[src/rtl/nebula_niu_axi_tgt.sv]
// nebula_niu_axi_tgt: NoC-to-AXI target bridge with one transaction outstanding.
module nebula_niu_axi_tgt #(
    parameter int DATA_W = 64
) (
    input  logic              clk,
    input  logic              rst,
    input  logic              rx_valid,
    output logic              rx_ready,
    input  logic [DATA_W-1:0] rx_data,
    input  logic              rx_last,
    output logic              tx_valid,
    input  logic              tx_ready,
    output logic [DATA_W-1:0] tx_data,
    output logic              tx_last,
    output logic [25:0]       tx_meta,
    output logic              aw_valid,
    input  logic              aw_ready,
    output logic [31:0]       aw_addr,
    output logic [7:0]        aw_len,
    output logic              w_valid,
    input  logic              w_ready,
    output logic [DATA_W-1:0] w_data,
    output logic              w_last,
    input  logic              b_valid,
    output logic              b_ready,
    input  logic [1:0]        b_resp,
    output logic              ar_valid,
    input  logic              ar_ready,
    output logic [31:0]       ar_addr,
    output logic [7:0]        ar_len,
    input  logic              r_valid,
    output logic              r_ready,
    input  logic [DATA_W-1:0] r_data,
    input  logic [1:0]        r_resp,
    input  logic              r_last,
    output logic              err_drop
);
    typedef enum logic [3:0] {IDLE, AW, W, PAD, B, BRSP, AR, R, DRAIN} state_t;
    state_t state, state_nx;
    logic [31:0] addr;
    logic [7:0] len, beat_cnt, src_x, src_y;
    logic [3:0] id;
    logic [1:0] bresp;
    logic drain_pend, drain_set, err_q, err_nx, is_wr, is_rd, last_beat;
    assign is_wr = rx_data[47:44] == 4'd1 && !rx_last;
    assign is_rd = rx_data[47:44] == 4'd2 && rx_last;
    assign last_beat = beat_cnt == len;
    assign err_drop = err_q && !rst;
    // Outputs are forced low while rst is high, so reset silences both sides at once.
    always_comb begin
        state_nx = state;
        err_nx = 1'b0;
        drain_set = 1'b0;
        rx_ready = 1'b0;
        tx_valid = 1'b0;
        tx_data = '0;
        tx_last = 1'b0;
        tx_meta = '0;
        aw_valid = 1'b0;
        aw_addr = '0;
        aw_len = '0;
        w_valid = 1'b0;
        w_data = '0;
        w_last = 1'b0;
        b_ready = 1'b0;
        ar_valid = 1'b0;
        ar_addr = '0;
        ar_len = '0;
        r_ready = 1'b0;
        if (!rst) begin
            case (state)
                IDLE: begin
                    rx_ready = 1'b1;
                    if (rx_valid) begin
                        state_nx = is_wr ? AW : is_rd ? AR : rx_last ? IDLE : DRAIN;
                        err_nx = !is_wr && !is_rd;
                    end
                end
                AW: begin
                    aw_valid = 1'b1;
                    aw_addr = addr;
                    aw_len = len;
                    state_nx = aw_ready ? W : AW;
                end
                W: begin
                    w_valid = rx_valid;
                    rx_ready = w_ready;
                    w_data = rx_data;
                    w_last = last_beat;
                    if (rx_valid && w_ready) begin
                        state_nx = last_beat ? B : rx_last ? PAD : W;
                        drain_set = last_beat && !rx_last;
                        err_nx = last_beat ? !rx_last : rx_last;
                    end
                end
                PAD: begin
                    w_valid = 1'b1;
                    w_last = last_beat;
                    state_nx = w_ready && last_beat ? B : PAD;
                end
                B: begin
                    b_ready = 1'b1;
                    state_nx = b_valid ? BRSP : B;
                end
                BRSP: begin
                    tx_valid = 1'b1;
                    tx_last = 1'b1;
                    tx_meta = {src_y, src_x, 4'd3, id, bresp};
                    state_nx = !tx_ready ? BRSP : drain_pend ? DRAIN : IDLE;
                end
                AR: begin
                    ar_valid = 1'b1;
                    ar_addr = addr;
                    ar_len = len;
                    state_nx = ar_ready ? R : AR;
                end
                R: begin
                    tx_valid = r_valid;
                    r_ready = tx_ready;
                    tx_data = r_data;
                    tx_last = r_last;
                    tx_meta = {src_y, src_x, 4'd4, id, r_resp};
                    state_nx = r_valid && tx_ready && r_last ? IDLE : R;
                end
                DRAIN: begin
                    rx_ready = 1'b1;
                    state_nx = rx_valid && rx_last ? IDLE : DRAIN;
                end
                default: state_nx = IDLE;
            endcase
        end
    end
    always_ff @(posedge clk) begin
        if (rst) begin
            state <= IDLE;
            beat_cnt <= '0;
            drain_pend <= 1'b0;
            err_q <= 1'b0;
        end else begin
            state <= state_nx;
            err_q <= err_nx;
            if (state == IDLE && rx_valid) begin
                addr <= rx_data[31:0];
                len <= rx_data[39:32];
                id <= rx_data[43:40];
                src_x <= rx_data[55:48];
                src_y <= rx_data[63:56];
            end
            if (state == AW)
                beat_cnt <= '0;
            else if (w_valid && w_ready)
                beat_cnt <= beat_cnt + 8'd1;
            if (drain_set)
                drain_pend <= 1'b1;
            else if (state == BRSP && tx_ready)
                drain_pend <= 1'b0;
            if (state == B && b_valid)
                bresp <= b_resp;
        end
    end
endmodule
[config.mk]
export PLATFORM = ihp-sg13g2
export DESIGN_NAME = nebula_niu_axi_tgt
export DESIGN_NICKNAME = d
export VERILOG_FILES = /design/src/rtl/nebula_niu_axi_tgt.sv
export SDC_FILE = /design/constraint.sdc
export NUM_CORES = 1
export LEC_CHECK = 0
export BUFFER_PORTS_ARGS = -buffer_cell sg13g2_buf_1
export CAP_MARGIN = 15
export CORE_MARGIN = 20
export CORE_UTILIZATION = 36
export CTS_CLUSTER_DIAMETER = 100
export CTS_CLUSTER_SIZE = 5
export DETAILED_ROUTE_END_ITERATION = 16
export PLACE_DENSITY = 0.72
export SLEW_MARGIN = 20
export SYNTH_ARGS = -nofsm -noshare
export SYNTH_HDL_FRONTEND = slang
export SYNTH_SLANG_ARGS = --single-unit
[constraint.sdc]
create_clock -name clk -period 1.2 [get_ports clk]
set_input_delay 0.24 -clock clk [delete_from_list [all_inputs] [get_ports clk]]
set_output_delay 0.24 -clock clk [all_outputs]
set_load 0.03 [all_outputs]
[ihp-sg13g2_excerpts/config.mk]
# Some lines of ihp-sg13g2/config.mk
# The design's config.mk overrides what is set with ?=.
export DONT_USE_CELLS += \
sg13g2_lgcp_1 \
sg13g2_sighold \
sg13g2_slgcp_1 \
sg13g2_dfrbp_2
export CORE_MARGIN ?= 17.5
export PLACE_DENSITY ?= 0.65
export MIN_ROUTING_LAYER    ?= Metal2
export MAX_ROUTING_LAYER    ?= Metal5
[ihp-sg13g2_excerpts/tech.lef]
# Some lines of ihp-sg13g2/lef/sg13g2_tech.lef
LAYER Metal2
  TYPE ROUTING ;
  DIRECTION VERTICAL ;
  PITCH 0.48 ;
  WIDTH 0.20 ;
END Metal2
LAYER Metal3
  TYPE ROUTING ;
  DIRECTION HORIZONTAL ;
  PITCH 0.42 ;
  WIDTH 0.20 ;
END Metal3
LAYER Metal4
  TYPE ROUTING ;
  DIRECTION VERTICAL ;
  PITCH 0.48 ;
  WIDTH 0.20 ;
END Metal4
LAYER Metal5
  TYPE ROUTING ;
  DIRECTION HORIZONTAL ;
  PITCH 0.42 ;
  WIDTH 0.20 ;
END Metal5
# Some lines of ihp-sg13g2/lef/sg13g2_stdcell.lef
SITE CoreSite
  CLASS CORE ;
  SIZE 0.48 BY 3.78 ;
END CoreSite
[ihp-sg13g2_excerpts/setRC.tcl]
# Some lines of ihp-sg13g2/setRC.tcl
# kohm/um and pF/um, for estimates until the routed wires are extracted.
set_layer_rc -layer Metal2 -resistance 2.53519E-03 -capacitance 1.69121E-04
set_layer_rc -layer Metal3 -resistance 1.54329E-03 -capacitance 1.82832E-04
set_layer_rc -layer Metal4 -resistance 6.31424E-04 -capacitance 1.66454E-04
set_layer_rc -layer Metal5 -resistance 6.84051E-04 -capacitance 8.57431E-05
set_wire_rc -signal -resistance 2.07259E-03 -capacitance 1.73072E-04
set_wire_rc -clock -resistance 2.48603E-03 -capacitance 1.44812E-04
[ihp-sg13g2_excerpts/cells.lib]
/* Parts of the Liberty data used for synthesis and timing (excerpt, values as in the source).
   Cells: for some kinds of gate, the type with the most total area after synthesis of run 1. Some
   cells of the worst setup path after layout of run 1 are included. Delay tables are given for some
   arcs of that path, cut to the rows and columns near its slews and loads. Further tables are
   examples, with their first few index points only. Other cells, attributes and tables are omitted.
   */
/* ihp-sg13g2/lib/sg13g2_stdcell_typ_1p20V_25C.lib */
library (sg13g2_stdcell_typ_1p20V_25C) {
  delay_model : table_lookup;
  capacitive_load_unit (1,pf);
  leakage_power_unit : "1pW";
  time_unit : "1ns";
  voltage_unit : "1V";
  nom_temperature : 25;
  nom_voltage : 1.2;
  operating_conditions (sg13g2_stdcell_typ_1p20V_25C) {
    process : 1;
    temperature : 25;
    voltage : 1.2;
  }
  lu_table_template (TIMING_DELAY_7x7ds1) {
    variable_1 : input_net_transition;
    variable_2 : total_output_net_capacitance;
  }
  power_lut_template (passive_POWER_7x1ds1) {
    variable_1 : input_transition_time;
  }
  cell (sg13g2_and2_1) {
    area : 9.072;
    cell_leakage_power : 137.61;
    pin (X) {
      direction : "output";
      function : "(A*B)";
      timing () {
        related_pin : "A";
        timing_sense : positive_unate;
        timing_type : combinational;
        cell_rise (TIMING_DELAY_7x7ds1) {
          index_1 ("0.0186, 0.0966");
          index_2 ("0.001, 0.0234");
          values ( \
            "0.0662975, 0.135082", \
            "0.0984872, 0.168245" \
          );
        }
      }
    }
    pin (A) {
      direction : "input";
      capacitance : 0.00254256;
      rise_capacitance : 0.00254437;
      fall_capacitance : 0.00254074;
    }
    pin (B) {
      direction : "input";
      capacitance : 0.00253612;
      rise_capacitance : 0.0025895;
      fall_capacitance : 0.00248274;
    }
  }
  cell (sg13g2_buf_1) {
    area : 7.2576;
    pin (X) {
      direction : "output";
      function : "A";
      timing () {
        related_pin : "A";
        timing_sense : positive_unate;
        timing_type : combinational;
        cell_fall (TIMING_DELAY_7x7ds1) {
          index_1 ("0.0186, 0.0966, 0.174");
          index_2 ("0.001, 0.0234");
          values ( \
            "0.0526983, 0.107891", \
            "0.0854813, 0.142136", \
            "0.105421, 0.163464" \
          );
        }
      }
    }
    pin (A) {
      direction : "input";
      capacitance : 0.00226339;
      rise_capacitance : 0.00229273;
      fall_capacitance : 0.00223405;
    }
  }
  cell (sg13g2_buf_8) {
    area : 23.5872;
    pin (X) {
      direction : "output";
      function : "A";
      timing () {
        related_pin : "A";
        timing_sense : positive_unate;
        timing_type : combinational;
        cell_rise (TIMING_DELAY_7x7ds1) {
          index_1 ("0.0186, 0.0966, 0.174");
          index_2 ("0.001, 0.1872, 0.312");
          values ( \
            "0.0558704, 0.128711, 0.172578", \
            "0.0936785, 0.167695, 0.211413", \
            "0.118276, 0.194256, 0.23788" \
          );
        }
      }
    }
    pin (A) {
      direction : "input";
      capacitance : 0.00856578;
      rise_capacitance : 0.00870885;
      fall_capacitance : 0.00842272;
    }
  }
  cell (sg13g2_dfrbpq_1) {
    area : 48.9888;
    cell_leakage_power : 510.516;
    pin (Q) {
      direction : "output";
      function : "IQ";
    }
    pin (CLK) {
      direction : "input";
      capacitance : 0.00276968;
      rise_capacitance : 0.00296935;
      fall_capacitance : 0.00253673;
      internal_power () {
        rise_power (passive_POWER_7x1ds1) {
          index_1 ("0.0186, 0.0966");
          values ( \
            "0.0110468, 0.0106605" \
          );
        }
      }
    }
    pin (D) {
      direction : "input";
      capacitance : 0.00141962;
      rise_capacitance : 0.00140953;
      fall_capacitance : 0.00142972;
    }
    pin (RESET_B) {
      direction : "input";
      capacitance : 0.00508666;
      rise_capacitance : 0.00509659;
      fall_capacitance : 0.00507838;
    }
    ff (IQ,IQN) {
      clear : "RESET_B'";
      clocked_on : "CLK";
      next_state : "D";
    }
  }
  cell (sg13g2_dfrbpq_2) {
    area : 50.8032;
    pin (Q) {
      direction : "output";
      function : "IQ";
      timing () {
        related_pin : "CLK";
        timing_sense : non_unate;
        timing_type : rising_edge;
        cell_fall (TIMING_DELAY_7x7ds1) {
          index_1 ("0.0186, 0.0966");
          index_2 ("0.001, 0.0468");
          values ( \
            "0.166796, 0.229169", \
            "0.204373, 0.266674" \
          );
        }
      }
    }
    pin (CLK) {
      direction : "input";
      capacitance : 0.00277906;
      rise_capacitance : 0.00297907;
      fall_capacitance : 0.00254571;
    }
    pin (D) {
      direction : "input";
      capacitance : 0.00142328;
      rise_capacitance : 0.00141333;
      fall_capacitance : 0.00143324;
    }
    pin (RESET_B) {
      direction : "input";
      capacitance : 0.00513072;
      rise_capacitance : 0.00514108;
      fall_capacitance : 0.00512209;
    }
    ff (IQ,IQN) {
      clear : "RESET_B'";
      clocked_on : "CLK";
      next_state : "D";
    }
  }
  cell (sg13g2_mux2_1) {
    area : 18.144;
    cell_leakage_power : 246.339;
    pin (X) {
      direction : "output";
      function : "(!S*A0)+(S*A1)";
    }
    pin (A0) {
      direction : "input";
      capacitance : 0.00278055;
      rise_capacitance : 0.00282301;
      fall_capacitance : 0.00273808;
    }
    pin (A1) {
      direction : "input";
      capacitance : 0.00288461;
      rise_capacitance : 0.0029269;
      fall_capacitance : 0.00284232;
    }
    pin (S) {
      direction : "input";
      capacitance : 0.00505031;
      rise_capacitance : 0.00509659;
      fall_capacitance : 0.00500403;
    }
  }
  cell (sg13g2_nor3_2) {
    area : 16.3296;
    pin (Y) {
      direction : "output";
      function : "!(A+B+C)";
      timing () {
        related_pin : "C";
        timing_sense : negative_unate;
        timing_type : combinational;
        cell_rise (TIMING_DELAY_7x7ds1) {
          index_1 ("0.0186, 0.0966");
          index_2 ("0.001, 0.0468");
          values ( \
            "0.0462979, 0.253526", \
            "0.0695274, 0.282839" \
          );
        }
      }
    }
    pin (A) {
      direction : "input";
      capacitance : 0.00575969;
      rise_capacitance : 0.00569391;
      fall_capacitance : 0.00582547;
    }
    pin (B) {
      direction : "input";
      capacitance : 0.0057518;
      rise_capacitance : 0.00575015;
      fall_capacitance : 0.00575344;
    }
    pin (C) {
      direction : "input";
      capacitance : 0.00557185;
      rise_capacitance : 0.00574315;
      fall_capacitance : 0.00540054;
    }
  }
  cell (sg13g2_or2_1) {
    area : 9.072;
    pin (X) {
      direction : "output";
      function : "(A+B)";
      timing () {
        related_pin : "B";
        timing_sense : positive_unate;
        timing_type : combinational;
        cell_fall (TIMING_DELAY_7x7ds1) {
          index_1 ("0.0186, 0.0966");
          index_2 ("0.001, 0.0234, 0.039");
          values ( \
            "0.0860163, 0.150795, 0.186651", \
            "0.117977, 0.183621, 0.219802" \
          );
        }
      }
    }
    pin (A) {
      direction : "input";
      capacitance : 0.00246875;
      rise_capacitance : 0.0024593;
      fall_capacitance : 0.00247819;
    }
    pin (B) {
      direction : "input";
      capacitance : 0.00229712;
      rise_capacitance : 0.00234896;
      fall_capacitance : 0.00224527;
    }
  }
}
======== Word level (Yosys, flattened, before mapping) ========
Cells that the tools add are included.
Widths: inputs -> output; s select.
storage, ports and cells
  bits in registers ....................... 76
  bits in latches ......................... 0
  RAM bits ................................ 0
  bits in read-only memories .............. 0
  input port bits ......................... 143
  output and inout port bits .............. 244
  word-level logic and storage cells ...... 108
  memories ................................ 0
operators by class
  add/sub/neg operators ................... 1
  multiply operators ...................... 0
  divide/modulo/power cells ............... 0
  $lt $le $gt $ge ......................... 0
  eq/ne operators ......................... 13
  shift operators ......................... 0
  muxes and demuxes ....................... 57
  bitwise operators ....................... 1
  reductions and logical operators ........ 26
operator list
  kind                 count
  $mux 64              4
  $mux 32              4
  $pmux 26 s2          1
  $pmux 4 s9           1
  $mux 4               8
  $mux 8               4
  $mux 26              1
  $mux 1               25
  $eq 4x3->1 const B   4
  $logic_and 1x1->1    14
  $eq 4x2->1 const B   3
  $pmux 1 s2           5
  $mux 3               3
  $add 8x1->8 const B  1
  $eq 4x1->1 const B   2
  $eq 8x8->1           1
  $reduce_and 2->1     3
  $reduce_or 2->1      3
  $eq 4x4->1 const B   1
  $logic_not 1->1      4
  $logic_not 4->1      1
  $ne 2x2->1 const B   2
  $mux 2               1
  $reduce_bool 2->1    1
  $not 1->1            1

======== Logic depth before layout (Yosys ltp) ========
Gate-level depths: netlist of run 1.
  depth after elaboration ................. 6
  depth in mapped cells ................... 8
  mapped depth without buffers ............ 5

======== Worst setup path before layout of run 1 ========
No wires, ideal clock.
  kind .................................... register -> output
  start ................................... register state[1]
  end ..................................... output port tx_meta[0]
  arrival time ............................ 1227 ps
  data required time ...................... 960 ps
  setup slack ............................. -267 ps
  cell stages (with the launch flop) ...... 6
  buffers on the path ..................... 2
  path through ............................ dfrbpq_1 buf_4 buf_2 nor4_1 a22oi_1 inv_1
between the ends
  cells in the longest elaborated chain, start to end .. 3
  elaborated cells on any way between the ends .. 4
  those cells by class .................... eq/ne (2); mux (2)
ends and longest elaborated chain
  item                      line  source
  start: declaration        39    state_t state, state_nx;
  start signal: assignment  140   state <= state_nx;
  $eq 4x3->1                71    case (state)
  $pmux 26 s2 *             71
  $mux 26 *                 70    if (!rst) begin
  end: declaration          15    output logic [25:0] tx_meta,
Mark *: on every way between the ends. The rest lies on a longest branch, timed or not.

======== Worst setup path in the final report of run 1 ========
  start ................................... register state[3]
  end ..................................... output port tx_data[30]
between the ends
  cells in the longest elaborated chain, start to end .. 3
ends and longest elaborated chain
  item              line  source
  $eq 4x3->1        71
  $mux 64           71
  $mux 64           70
  end: declaration  13    output logic [DATA_W-1:0] tx_data,
No other way between the ends.

======== Cells and area after synthesis of run 1, for the excerpt's cell types ========
cells by type
  library cell                   count  area (um^2)
  dfrbpq_1                       76     3723.1
  and2_1                         234    2122.8
  mux2_1                         63     1143.1
  buf_8                          13     306.6
  buf_1                          13     94.3
  nor3_2                         2      32.7
  or2_1                          2      18.1
  types not in the excerpt (25)  138    1406.0
  total                          541    8846.9

======== Worst setup path after layout of run 1, arc by arc ========
Extracted parasitics: loads include the wires, and delays are computed at the effective capacitance, not at the whole load.
start of the path
  kind .................................... register -> output
  launch clock arrival .................... 0.2884 ns
arcs
  library cell  timing arc  transitions   wire delay to the input (ns)  slew at the input (ns)  load capacitance (pF)  arc delay (ns)
  dfrbpq_2      CLK to Q    rise to fall  0.0000                        0.0275                  0.0196                 0.1962
  buf_1         A to X      fall to fall  0.0003                        0.0427                  0.0030                 0.0677
  or2_1         B to X      fall to fall  0.0000                        0.0204                  0.0208                 0.1439
  nor3_2        C to Y      fall to rise  0.0002                        0.0811                  0.0178                 0.1426
  buf_8         A to X      rise to rise  0.0002                        0.1469                  0.1270                 0.1589
  buf_16        A to X      rise to rise  0.0033                        0.0781                  0.0417                 0.0928
  buf_16        A to X      rise to rise  0.0002                        0.0265                  0.0332                 0.0661
  and2_1        A to X      rise to rise  0.0001                        0.0223                  0.0139                 0.1074
  buf_8         A to X      rise to rise  0.0002                        0.0675                  0.0374                 0.0936
end of the path
  arrival time ............................ 1.3629 ns
  data required time ...................... 0.9600 ns
  setup slack ............................. -0.4029 ns

==> out/metrics.cfg, run 1 <==
[sta]
fin_ws_ns = -0.403
finalHoldViolCount = 0
drv_fanout = 1
worstMarginPinSlew_ns = 0.251
slew_violations = 0
skew_ns = 0.00404
relSlewSlack = 0.900
setup_violations = 292
fin_crit_ns = 1.60
rsz0062_at_grt = true
fmax_ghz = 0.624
timing.final.crit_share = 1.34

[clocking]
clock_latency_ns = 0.29
numCtsBuffers = 17
htreeDepth = 4
cts_root_buffer = buf_8
path_clk_slew_ns = 0.03
cts.sinks = 76
max-clock-path-buffers = 2
tritoncts = built
hold_buffers = 0

[final_layout]
final_cell_count_no_fill = 1121
postLayoutCellArea_mm2 = 0.0193
final_util = 0.815
num_antenna_cells = 0
n_fill_cell = 752
nets = 1262
synthToLayoutAreaGrowth_pct = 118
layout-drive-gt1-share = 0.459

[min_path]
hold_path_depth = 2
hold_path.startpoint = rx_data[5]
hp-class = in2reg
hold_end = addr[5]

[worst_setup_path]
critPathMaxFanout = 8
required_ns = 0.96
ff2ff_path_depth = 10
r2r_end = beat_cnt[2]
reg2reg_slack_ns = -0.12
worstPathArrival_ns = 1.36
worstReg2RegStart = state[2]
end_kind = output port
crit_type = reg2out
start_kind = flop

[yosys]
ys_ff_latch = 76
synth.distinct_cells = 32
yosysSeqAreaShare = 0.421
syn_area_per_cell_um2 = 16.4
syn_inst = 541
synth_warnings = 1
netlist_area_mm2 = 0.00885

[grt]
grt_pass1_vias = 6095
track_usage = 0.133
overflow = 0
grt_pass1_wl_um = 55600
grt_start_max_net_pins = 17
antenna_found_initial = 0

[floorplan]
dieWidth_um = 197
die_area_mm2 = 0.0387
num_tap_cells = 0
core_mm2 = 0.0237
die_h_um = 197
io_pins = 387
rows = 40
initial_core_util = 0.374

[run]
maxCapViolations = 0

[route]
postRouteAntennaNets = 0
viasPerCell = 5.73
vias = 6419
drc = 0
wl_per_cell_um = 38.7
drtIter0Drc = 552
wirelength_um = 43400
dr.pass1.iters = 5

[placed_design]
dp_slack_ns = -0.244
portBuffers = 385
dpl.hpwl_um = 26200
gp_congestion = 0.661
dpl.cell_count = 1062
postPlaceCellArea_mm2 = 0.0129

[power]
leakage_nw = 610
ir_drop_mv = 9.10
power_mw = 11.8
powerDensity_mw_per_mm2 = 611

[status]
status = finished, violations left
violations = max-fanout violations, negative setup slack

## placed cells by master (no fill, tap or decap), drive strengths merged, types with 3 or more instances in the layout
master / netlist / final
buf: 43 / 544
and2: 234 / 234
tiehi: 1 / 76
dfrbpq: 76 / 76
mux2: 63 / 63
nor2: 20 / 20
xor2: 15 / 15
nand2: 13 / 13
inv: 8 / 12
a21oi: 10 / 10
nor4: 9 / 9
nand4: 7 / 7
nor3: 7 / 7
nand2b: 6 / 6
o21ai: 6 / 6
nand3: 5 / 5
nor2b: 4 / 4
a22oi: 3 / 3
## flip-flops by register name, indices dropped and copies added, names as in the netlist, 2 cells and up
register  cells
src_x         8
id            4
len           8
addr         32
src_y         8
bresp         2
beat_cnt      8
state         4
## per-layer routing
metal / global-route usage / wire length, um / up-vias
Metal1: - / - / 2899
Metal2: 0.378 / 25300 / 3177
Metal3: 0.169 / 14900 / 340
Metal4: 0.0108 / 3170 / 3
Metal5: 0 / 13 / -
## cell families (layout without fill, tap and decap cells)
group                  count (synthesis)  in the layout  share of synthesized area
flip-flops                            76             76                      0.421
AO/OA/AOI/OAI                         23             23                     0.0262
XOR/XNOR                              17             17                     0.0279
other                                  2             77                    0.00164
multiplexers                          63             63                      0.129
buffers and inverters                 51            556                     0.0744
AND/OR/NAND/NOR                      309            309                      0.320
## power by group
group	internal, mW	switching (mW)
combinational	1.96	1.40
clock	2.00	0.884
sequential	4.92	0.626
## synthesized netlist by cell type
master,instances,area (um^2)
nand4_1,7,76.2
a21oi_1,10,90.7
or4_1,1,14.5
dfrbpq_1,76,3720
buf_8,13,307
nand3_1,5,45.4
xor2_1,15,218
nor2_1,18,131
nor2b_1,4,36.3
tiehi,1,7.26
a21o_1,2,25.4
buf_2,6,54.4
tielo,1,7.26
buf_4,11,160
a221oi_1,2,29.0
or2_1,2,18.1
nand3b_1,1,12.7
nor2_2,2,21.8
xnor2_1,2,29.0
nor4_1,7,76.2
nand2_2,1,10.9
nor3_1,5,45.4
buf_1,13,94.3
o21ai_1,6,54.4
nand2_1,12,87.1
mux2_1,63,1140
a22oi_1,3,32.5
inv_1,8,43.5
nor4_2,2,43.5
and2_1,234,2120
nor3_2,2,32.7
nand2b_1,6,54.4
## how the worst max path moves through the flow
stage | from | endpoint | cells after the start
after detailed placement | rst | aw_len[7] | 7
after floorplan | state[2] | aw_len[4] | 5
after global routing | state[2] | w_data[49] | 8
final | state[3] | tx_data[30] | 8
after global placement | rst | aw_len[7] | 7
after CTS | state[2] | aw_len[0] | 7
## critical path, cell delays in order, from the launching register on
cell,delay [ns]
dfrbpq_2,0.20
buf_1,0.07
or2_1,0.14
nor3_2,0.14
buf_8,0.16
buf_16,0.09
buf_16,0.07
and2_1,0.11
buf_8,0.09
## final cells by class
class / instances / area, um^2 / share of cell area
Clock buffer: 17 / 749 / 0.0388
Clock inverter: 4 / 21.8 / 0.00113
Inverter: 8 / 45.4 / 0.00235
Multi-Input combinational cell: 412 / 4780 / 0.248
Sequential cell: 76 / 3750 / 0.194
Tie cell: 77 / 559 / 0.0290
Timing Repair Buffer: 527 / 9390 / 0.487
## what timing repair did
action                     in CTS  in global routing
setup buffers                  32                 20
setup endpoints to repair     272                300
pin swaps                      66                 30
hold endpoints to repair        0                  0
resized for setup             784                139
## through the flow
stage	hold WS (ns)	TNS [ns]
floorplan	0.275	-1.08
global placement	0.290	-28.19
detailed placement	0.310	-33.07
CTS	0.128	-72.44
global route	0.139	-104.82
finish	0.149	-82.78
(Power assumes the default switching activity.)
==> run 2: changes to the inputs <==
--- a/config.mk
+++ b/config.mk
@@ -12,7 +12,7 @@
 export CTS_CLUSTER_DIAMETER = 100
 export CTS_CLUSTER_SIZE = 5
 export DETAILED_ROUTE_END_ITERATION = 16
-export PLACE_DENSITY = 0.72
+export PLACE_DENSITY = 0.68
 export SLEW_MARGIN = 20
 export SYNTH_ARGS = -nofsm -noshare
 export SYNTH_HDL_FRONTEND = slang
==> constraint.sdc (replaced) <==
create_clock -name clk -period 1.53 [get_ports clk]
set_input_delay 0.306 -clock clk [delete_from_list [all_inputs] [get_ports clk]]
set_output_delay 0.306 -clock clk [all_outputs]
set_load 0.03 [all_outputs]
==> run 2 against run 1 <==
The flow still finishes with violations (max-fanout violations, negative setup slack). Global-route usage is 2.7 points lower. Clock power decreased by 23%. Via count fell by 11%. Sequential share of layout area grew 1.6 points. Die area is the same. Register-to-register slack improved by 0.23 ns. Flip-flop and latch count unchanged. Largest cell class unchanged.
==> out/metrics.cfg, run 2 (synthesis results as in run 1) <==
[status]
status = finished, violations left
violations = max-fanout violations, negative setup slack

[worst_setup_path]
worst_path_largest_cell_delay_ns = 0.21  ; about the same
critPathMaxFanout = 8  ; unchanged
required_ns = 1.22  ; +0.26 ns
critical_path.top_delay_family = buffers and inverters
start_kind = flop
ff2ff_path_depth = 13  ; +3
worstPathArrival_ns = 1.32  ; -0.04 ns
slowest_stage = dfrbpq_2
worstPathCellList = buf_1 -> nand2_2 -> nor3_2 -> buf_8 -> buf_2 -> buf_8 -> and2_1 -> buf_8
path_common_cell = buf_8
path_depth = 8  ; unchanged
crit_type = reg2out
path_buf_inv = 5  ; unchanged
end_kind = output port

[power]
power_mw = 8.70  ; -26%
ir_drop_mv = 7.24  ; -21%
powerDensity_mw_per_mm2 = 489  ; -20%
leakage_nw = 647  ; +6.0%

[sta]
setup_violations = 133  ; -54%
worstMarginPinSlew_ns = 0.234  ; -0.0171 ns
relSlewSlack = 0.907  ; +0.00683
rsz0062_at_grt = true
fin_crit_ns = 1.63
finalSetupTns_ns = -3.83  ; +78.95 ns
fin_ws_ns = -0.0958  ; +0.307 ns
whs_ns = 0.212  ; +0.0634 ns
timing.final.crit_share = 1.06
fmax_ghz = 0.615
drv_fanout = 1  ; unchanged
finalHoldViolCount = 0  ; unchanged
slew_violations = 0  ; unchanged
skew_ns = 0.00393  ; -0.000112 ns

[placed_design]
gp_congestion = 0.644  ; -2.6%
portBuffers = 385  ; unchanged
dpl.cell_count = 1031  ; -2.9%
postPlaceCellArea_mm2 = 0.0125  ; -3.3%
dpl.hpwl_um = 24700  ; -5.5%

[route]
viasPerCell = 5.28  ; -7.7%
wl_per_cell_um = 33.3  ; -14%
metal4WireLength_um = 966  ; -70%
dr_wl_metal3_um = 16000  ; +7.3%
wirelength_um = 35900  ; -17%
drtIter0Drc = 269  ; -51%
postRouteAntennaNets = 0  ; unchanged
dr.pass1.iters = 4  ; -1
drc = 0  ; unchanged
vias = 5695  ; -11%
wl_metal2_um = 18900  ; -25%

[final_layout]
final_cell_count_no_fill = 1078  ; -3.8%
nets = 1219  ; -3.4%
regArea_mm2 = 0.00373  ; -0.44%
regMostFlops = addr
num_antenna_cells = 0  ; unchanged
final_cell_mix = buf_8, and2_1, buf_1, tiehi, dfrbpq_1
layout-drive-gt1-share = 0.360  ; -0.0995
synthToLayoutAreaGrowth_pct = 101
postLayoutCellArea_mm2 = 0.0178  ; -7.8%
multiInputGateArea_mm2 = 0.00462  ; -3.4%
largest_reg_flops = 32  ; unchanged
final_common_cell = buf_8
n_fill_cell = 889  ; +18%

[floorplan]
die_h_um = 197  ; unchanged
io_pins = 387  ; unchanged
num_tap_cells = 0  ; unchanged
rows = 40  ; unchanged
dieWidth_um = 197  ; unchanged
core_mm2 = 0.0237  ; unchanged
initial_core_util = 0.374  ; unchanged
die_area_mm2 = 0.0387  ; unchanged

[clocking]
numCtsBuffers = 17  ; unchanged
tritoncts = built
cts.sinks = 76  ; unchanged
hold_buffers = 0  ; unchanged
path_clk_slew_ns = 0.03  ; about the same
max-clock-path-buffers = 2  ; unchanged
htreeDepth = 4  ; unchanged
cts_root_buffer = buf_8
clock_latency_ns = 0.29  ; about the same

[min_path]
hold_path_depth = 2  ; unchanged
hp-class = in2reg

[grt]
overflow = 0  ; unchanged
grt_pass1_wl_um = 45200  ; -19%
grt_pass1_vias = 5558  ; -8.8%
track_usage = 0.106  ; -0.0273
antenna_found_initial = 0  ; unchanged
grt_start_max_net_pins = 17  ; unchanged

[run]
maxCapViolations = 0  ; unchanged

==> run 2: changes by cell type in the layout (fill, tap and decap cells not counted), sizes merged <==
| cell | delta |
|---|---|
| buf | -43 |
==> run 2: routing by layer <==
layer / vias up / GRT usage / part of all wire
Metal1: 2799 / - / -
Metal2: 2725 / 0.254 / 0.53
Metal3: 169 / 0.174 / 0.45
Metal4: 2 / 0.00286 / 0.027
Metal5: - / 0 / 0.00020
==> run 2: report_power, final <==
| part | internal [mW] | switching [mW] |
|---|---|---|
| Combinational | 1.29 | 0.914 |
| Sequential | 3.84 | 0.431 |
| Clock | 1.57 | 0.664 |
| Total | 6.69 | 2.01 |
==> run 2: final timing paths <==
path                    from     endpoint  slack, ns
setup / recovery    state[2]  tx_data[38]       -0.1
hold / removal     b_resp[0]     bresp[0]       0.21
setup reg to reg    state[2]     state[0]       0.11
hold reg to reg   drain_pend   drain_pend       0.31
==> run 2: timing repair <==
item	4_1_cts	5_1_grt
gates cloned	0	0
setup buffers	20	11
gates resized for setup	469	325
pin swaps	14	49
setup endpoints to repair	236	243
==> run 2: worst register-to-register path, stage delays in order, from the launching register on <==
cell      delay [ns]
dfrbpq_2        0.20
nand2b_2        0.14
buf_1           0.08
buf_1           0.06
buf_1           0.06
buf_1           0.07
buf_1           0.06
buf_1           0.06
buf_1           0.06
buf_1           0.10
nand2b_1        0.13
o21ai_1         0.12
nor4_2          0.06
a21oi_1         0.09
==> run 2: per-stage QoR <==
stage | util | worst slack, ns
finish | 0.752 | -0.0958
global route | 0.752 | -0.163
CTS | 0.663 | -0.0815
detailed placement | 0.526 | -0.0937
global placement | 0.526 | 0.0436
floorplan | - | 0.0625
==> run 2: area by class of cell <==
type | instances | share of cell area
repair buffers | 484 | 0.453
multi-input cells | 412 | 0.260
flip-flops and latches | 76 | 0.210
clock buffers | 17 | 0.0421
tie cells | 77 | 0.0314
inverters | 8 | 0.00255
clock inverters | 4 | 0.00122
==> run 3: changes to the inputs <==
--- a/config.mk
+++ b/config.mk
@@ -12,7 +12,8 @@
 export CTS_CLUSTER_DIAMETER = 100
 export CTS_CLUSTER_SIZE = 5
 export DETAILED_ROUTE_END_ITERATION = 16
-export PLACE_DENSITY = 0.68
+export MAX_ROUTING_LAYER = Metal4
+export PLACE_DENSITY = 0.76
 export SLEW_MARGIN = 20
 export SYNTH_ARGS = -nofsm -noshare
 export SYNTH_HDL_FRONTEND = slang
==> run 3 against run 2 <==
The flow still finishes with violations (max-fanout violations, negative setup slack). Via count grew 2.7%. Global-route usage increased by 4.5 points. Cell area rose by 0.46%. Critical path type unchanged. Largest cell class unchanged. Highest routed layer is now Metal4.
==> out/metrics.cfg, run 3 (synthesis results as in run 1) <==
[status]
status = finished, violations left
violations = max-fanout violations, negative setup slack

[floorplan]
dieWidth_um = 197  ; unchanged
initial_core_util = 0.374  ; unchanged
die_h_um = 197  ; unchanged
io_pins = 387  ; unchanged
die_area_mm2 = 0.0387  ; unchanged
num_tap_cells = 0  ; unchanged
rows = 40  ; unchanged
core_mm2 = 0.0237  ; unchanged

[route]
wl_per_cell_um = 34.5  ; +3.7%
dr.pass1.iters = 4  ; unchanged
viasPerCell = 5.41  ; +2.3%
vias = 5850  ; +2.7%
drtIter0Drc = 387  ; +44%
drc = 0  ; unchanged
postRouteAntennaNets = 0  ; unchanged
wirelength_um = 37300  ; +4.0%

[min_path]
hold_end = addr[3]
hold_path.startpoint = rx_data[3]
hold_path_depth = 2  ; unchanged
hp-class = in2reg

[worst_setup_path]
worstPathArrival_ns = 1.30  ; -0.02 ns
critPathMaxFanout = 8  ; unchanged
reg2reg_slack_ns = 0.20  ; +0.09 ns
required_ns = 1.22  ; about the same
r2r_end = addr[26]
crit_type = reg2out
start_kind = flop
end_kind = output port
ff2ff_path_depth = 8  ; -5
worstReg2RegStart = state[2]

[clocking]
tritoncts = built
cts_root_buffer = buf_8
hold_buffers = 0  ; unchanged
numCtsBuffers = 17  ; unchanged
clock_latency_ns = 0.29  ; about the same
path_clk_slew_ns = 0.03  ; about the same
cts.sinks = 76  ; unchanged
max-clock-path-buffers = 2  ; unchanged
htreeDepth = 4  ; unchanged

[sta]
slew_violations = 0  ; unchanged
fin_ws_ns = -0.0776  ; +0.0182 ns
finalHoldViolCount = 0  ; unchanged
rsz0062_at_grt = true
drv_fanout = 1  ; unchanged
timing.final.crit_share = 1.05  ; -0.0119
fin_crit_ns = 1.61  ; -0.0182 ns
setup_violations = 160  ; +20%
relSlewSlack = 0.891  ; -0.0155
fmax_ghz = 0.622  ; +1.1%
skew_ns = 0.00146  ; -0.00247 ns
worstMarginPinSlew_ns = 0.273  ; +0.0389 ns
finalSetupTns_ns = -6.47  ; -2.64 ns

[final_layout]
synthToLayoutAreaGrowth_pct = 102
n_fill_cell = 851  ; -4.3%
layout-drive-gt1-share = 0.363  ; +0.00329
final_common_cell = buf_8
largest_reg_flops = 32  ; unchanged
regMostFlops = addr
nets = 1223  ; +0.33%
num_antenna_cells = 0  ; unchanged
final_cell_mix = buf_8, and2_1, buf_1, tiehi, dfrbpq_1
postLayoutCellArea_mm2 = 0.0179  ; +0.46%
final_cell_count_no_fill = 1082  ; +0.37%

[placed_design]
portBuffers = 385  ; unchanged
gp_congestion = 0.820  ; +27%
postPlaceCellArea_mm2 = 0.0124  ; -0.83%
dpl.hpwl_um = 24900  ; +0.84%
dpl.cell_count = 1032  ; +0.097%

[power]
ir_drop_mv = 8.93  ; +23%
powerDensity_mw_per_mm2 = 488  ; -0.31%
leakage_nw = 652  ; +0.69%

[grt]
grt_pass1_wl_um = 46300  ; +2.3%
overflow = 0  ; unchanged
grt_start_max_net_pins = 17  ; unchanged
track_usage = 0.151  ; +0.0451
grt_pass1_vias = 5619  ; +1.1%
antenna_found_initial = 0  ; unchanged

[run]
maxCapViolations = 0  ; unchanged

-- run 3: changes by cell type in the layout (fill, tap and decap cells not counted), moves of 2 or more --
cell,before,now
buf_2,29,42
buf_4,47,24
and2_2,42,45
dfrbpq_2,6,10
dfrbpq_1,70,66
and2_1,192,189
nand2b_1,4,6
buf_8,204,217
nand2b_2,2,0
-- run 3: where the power goes --
part           internal (mW)  total, mW  switching (mW)
clock network           1.57       2.24           0.667
registers               3.84       4.28           0.434
logic                   1.28       2.20           0.925
-- run 3: through the flow --
step,util,power (mW),worst slack (ns),hold WS [ns]
detailed placement,0.522,5.85,-0.0451,0.310
global route,0.755,9.04,-0.150,0.199
CTS,0.663,8.47,-0.113,0.197
finish,0.755,8.72,-0.0776,0.218
global placement,0.522,5.80,-0.0127,0.295
floorplan,-,5.33,0.0625,0.275
-- run 3: repair_timing --
item                       in CTS  in global routing
setup endpoints to repair     245                258
setup buffers                  16                 16
gates resized for setup       506                292
pin swaps                       7                 48
-- run 3: worst max-delay path, cell delays in order, from the launching register on --
cell and delay [ns]:
dfrbpq_2 0.20, nand2b_1 0.11, buf_2 0.09, nor2b_2 0.06, and2_2 0.15, buf_16 0.11, buf_8 0.08, and2_1 0.11
buf_8 0.09
-- run 3: area by class of cell --
cell class / instances / area, um^2 / area share
tie cells: 77 / 559 / 0.0313
multi-input cells: 412 / 4590 / 0.257
clock inverters: 4 / 21.8 / 0.00122
repair buffers: 488 / 8160 / 0.457
clock buffers: 17 / 749 / 0.0419
inverters: 8 / 45.4 / 0.00254
flip-flops and latches: 76 / 3740 / 0.209
-- run 3: layer usage --
layer / vias up / wire length, um / track usage
Metal1: 2807 / - / -
Metal3: 232 / 16500 / 0.177
Metal5: - / 0 / -
Metal4: 0 / 1430 / 0.00217
Metal2: 2811 / 19400 / 0.266
-- run 3: how the worst max path moves through the flow --
stage                  end  slack (ns)  startpoint
3_3_place_gp       addr[6]       -0.01         rst
3_5_place_dp      src_y[1]       -0.05         rst
2_1_floorplan  tx_data[54]        0.06         rst
6_report         w_data[3]       -0.08    state[3]
5_1_grt         w_data[19]       -0.15    state[3]
4_1_cts         aw_addr[1]       -0.11    state[2]
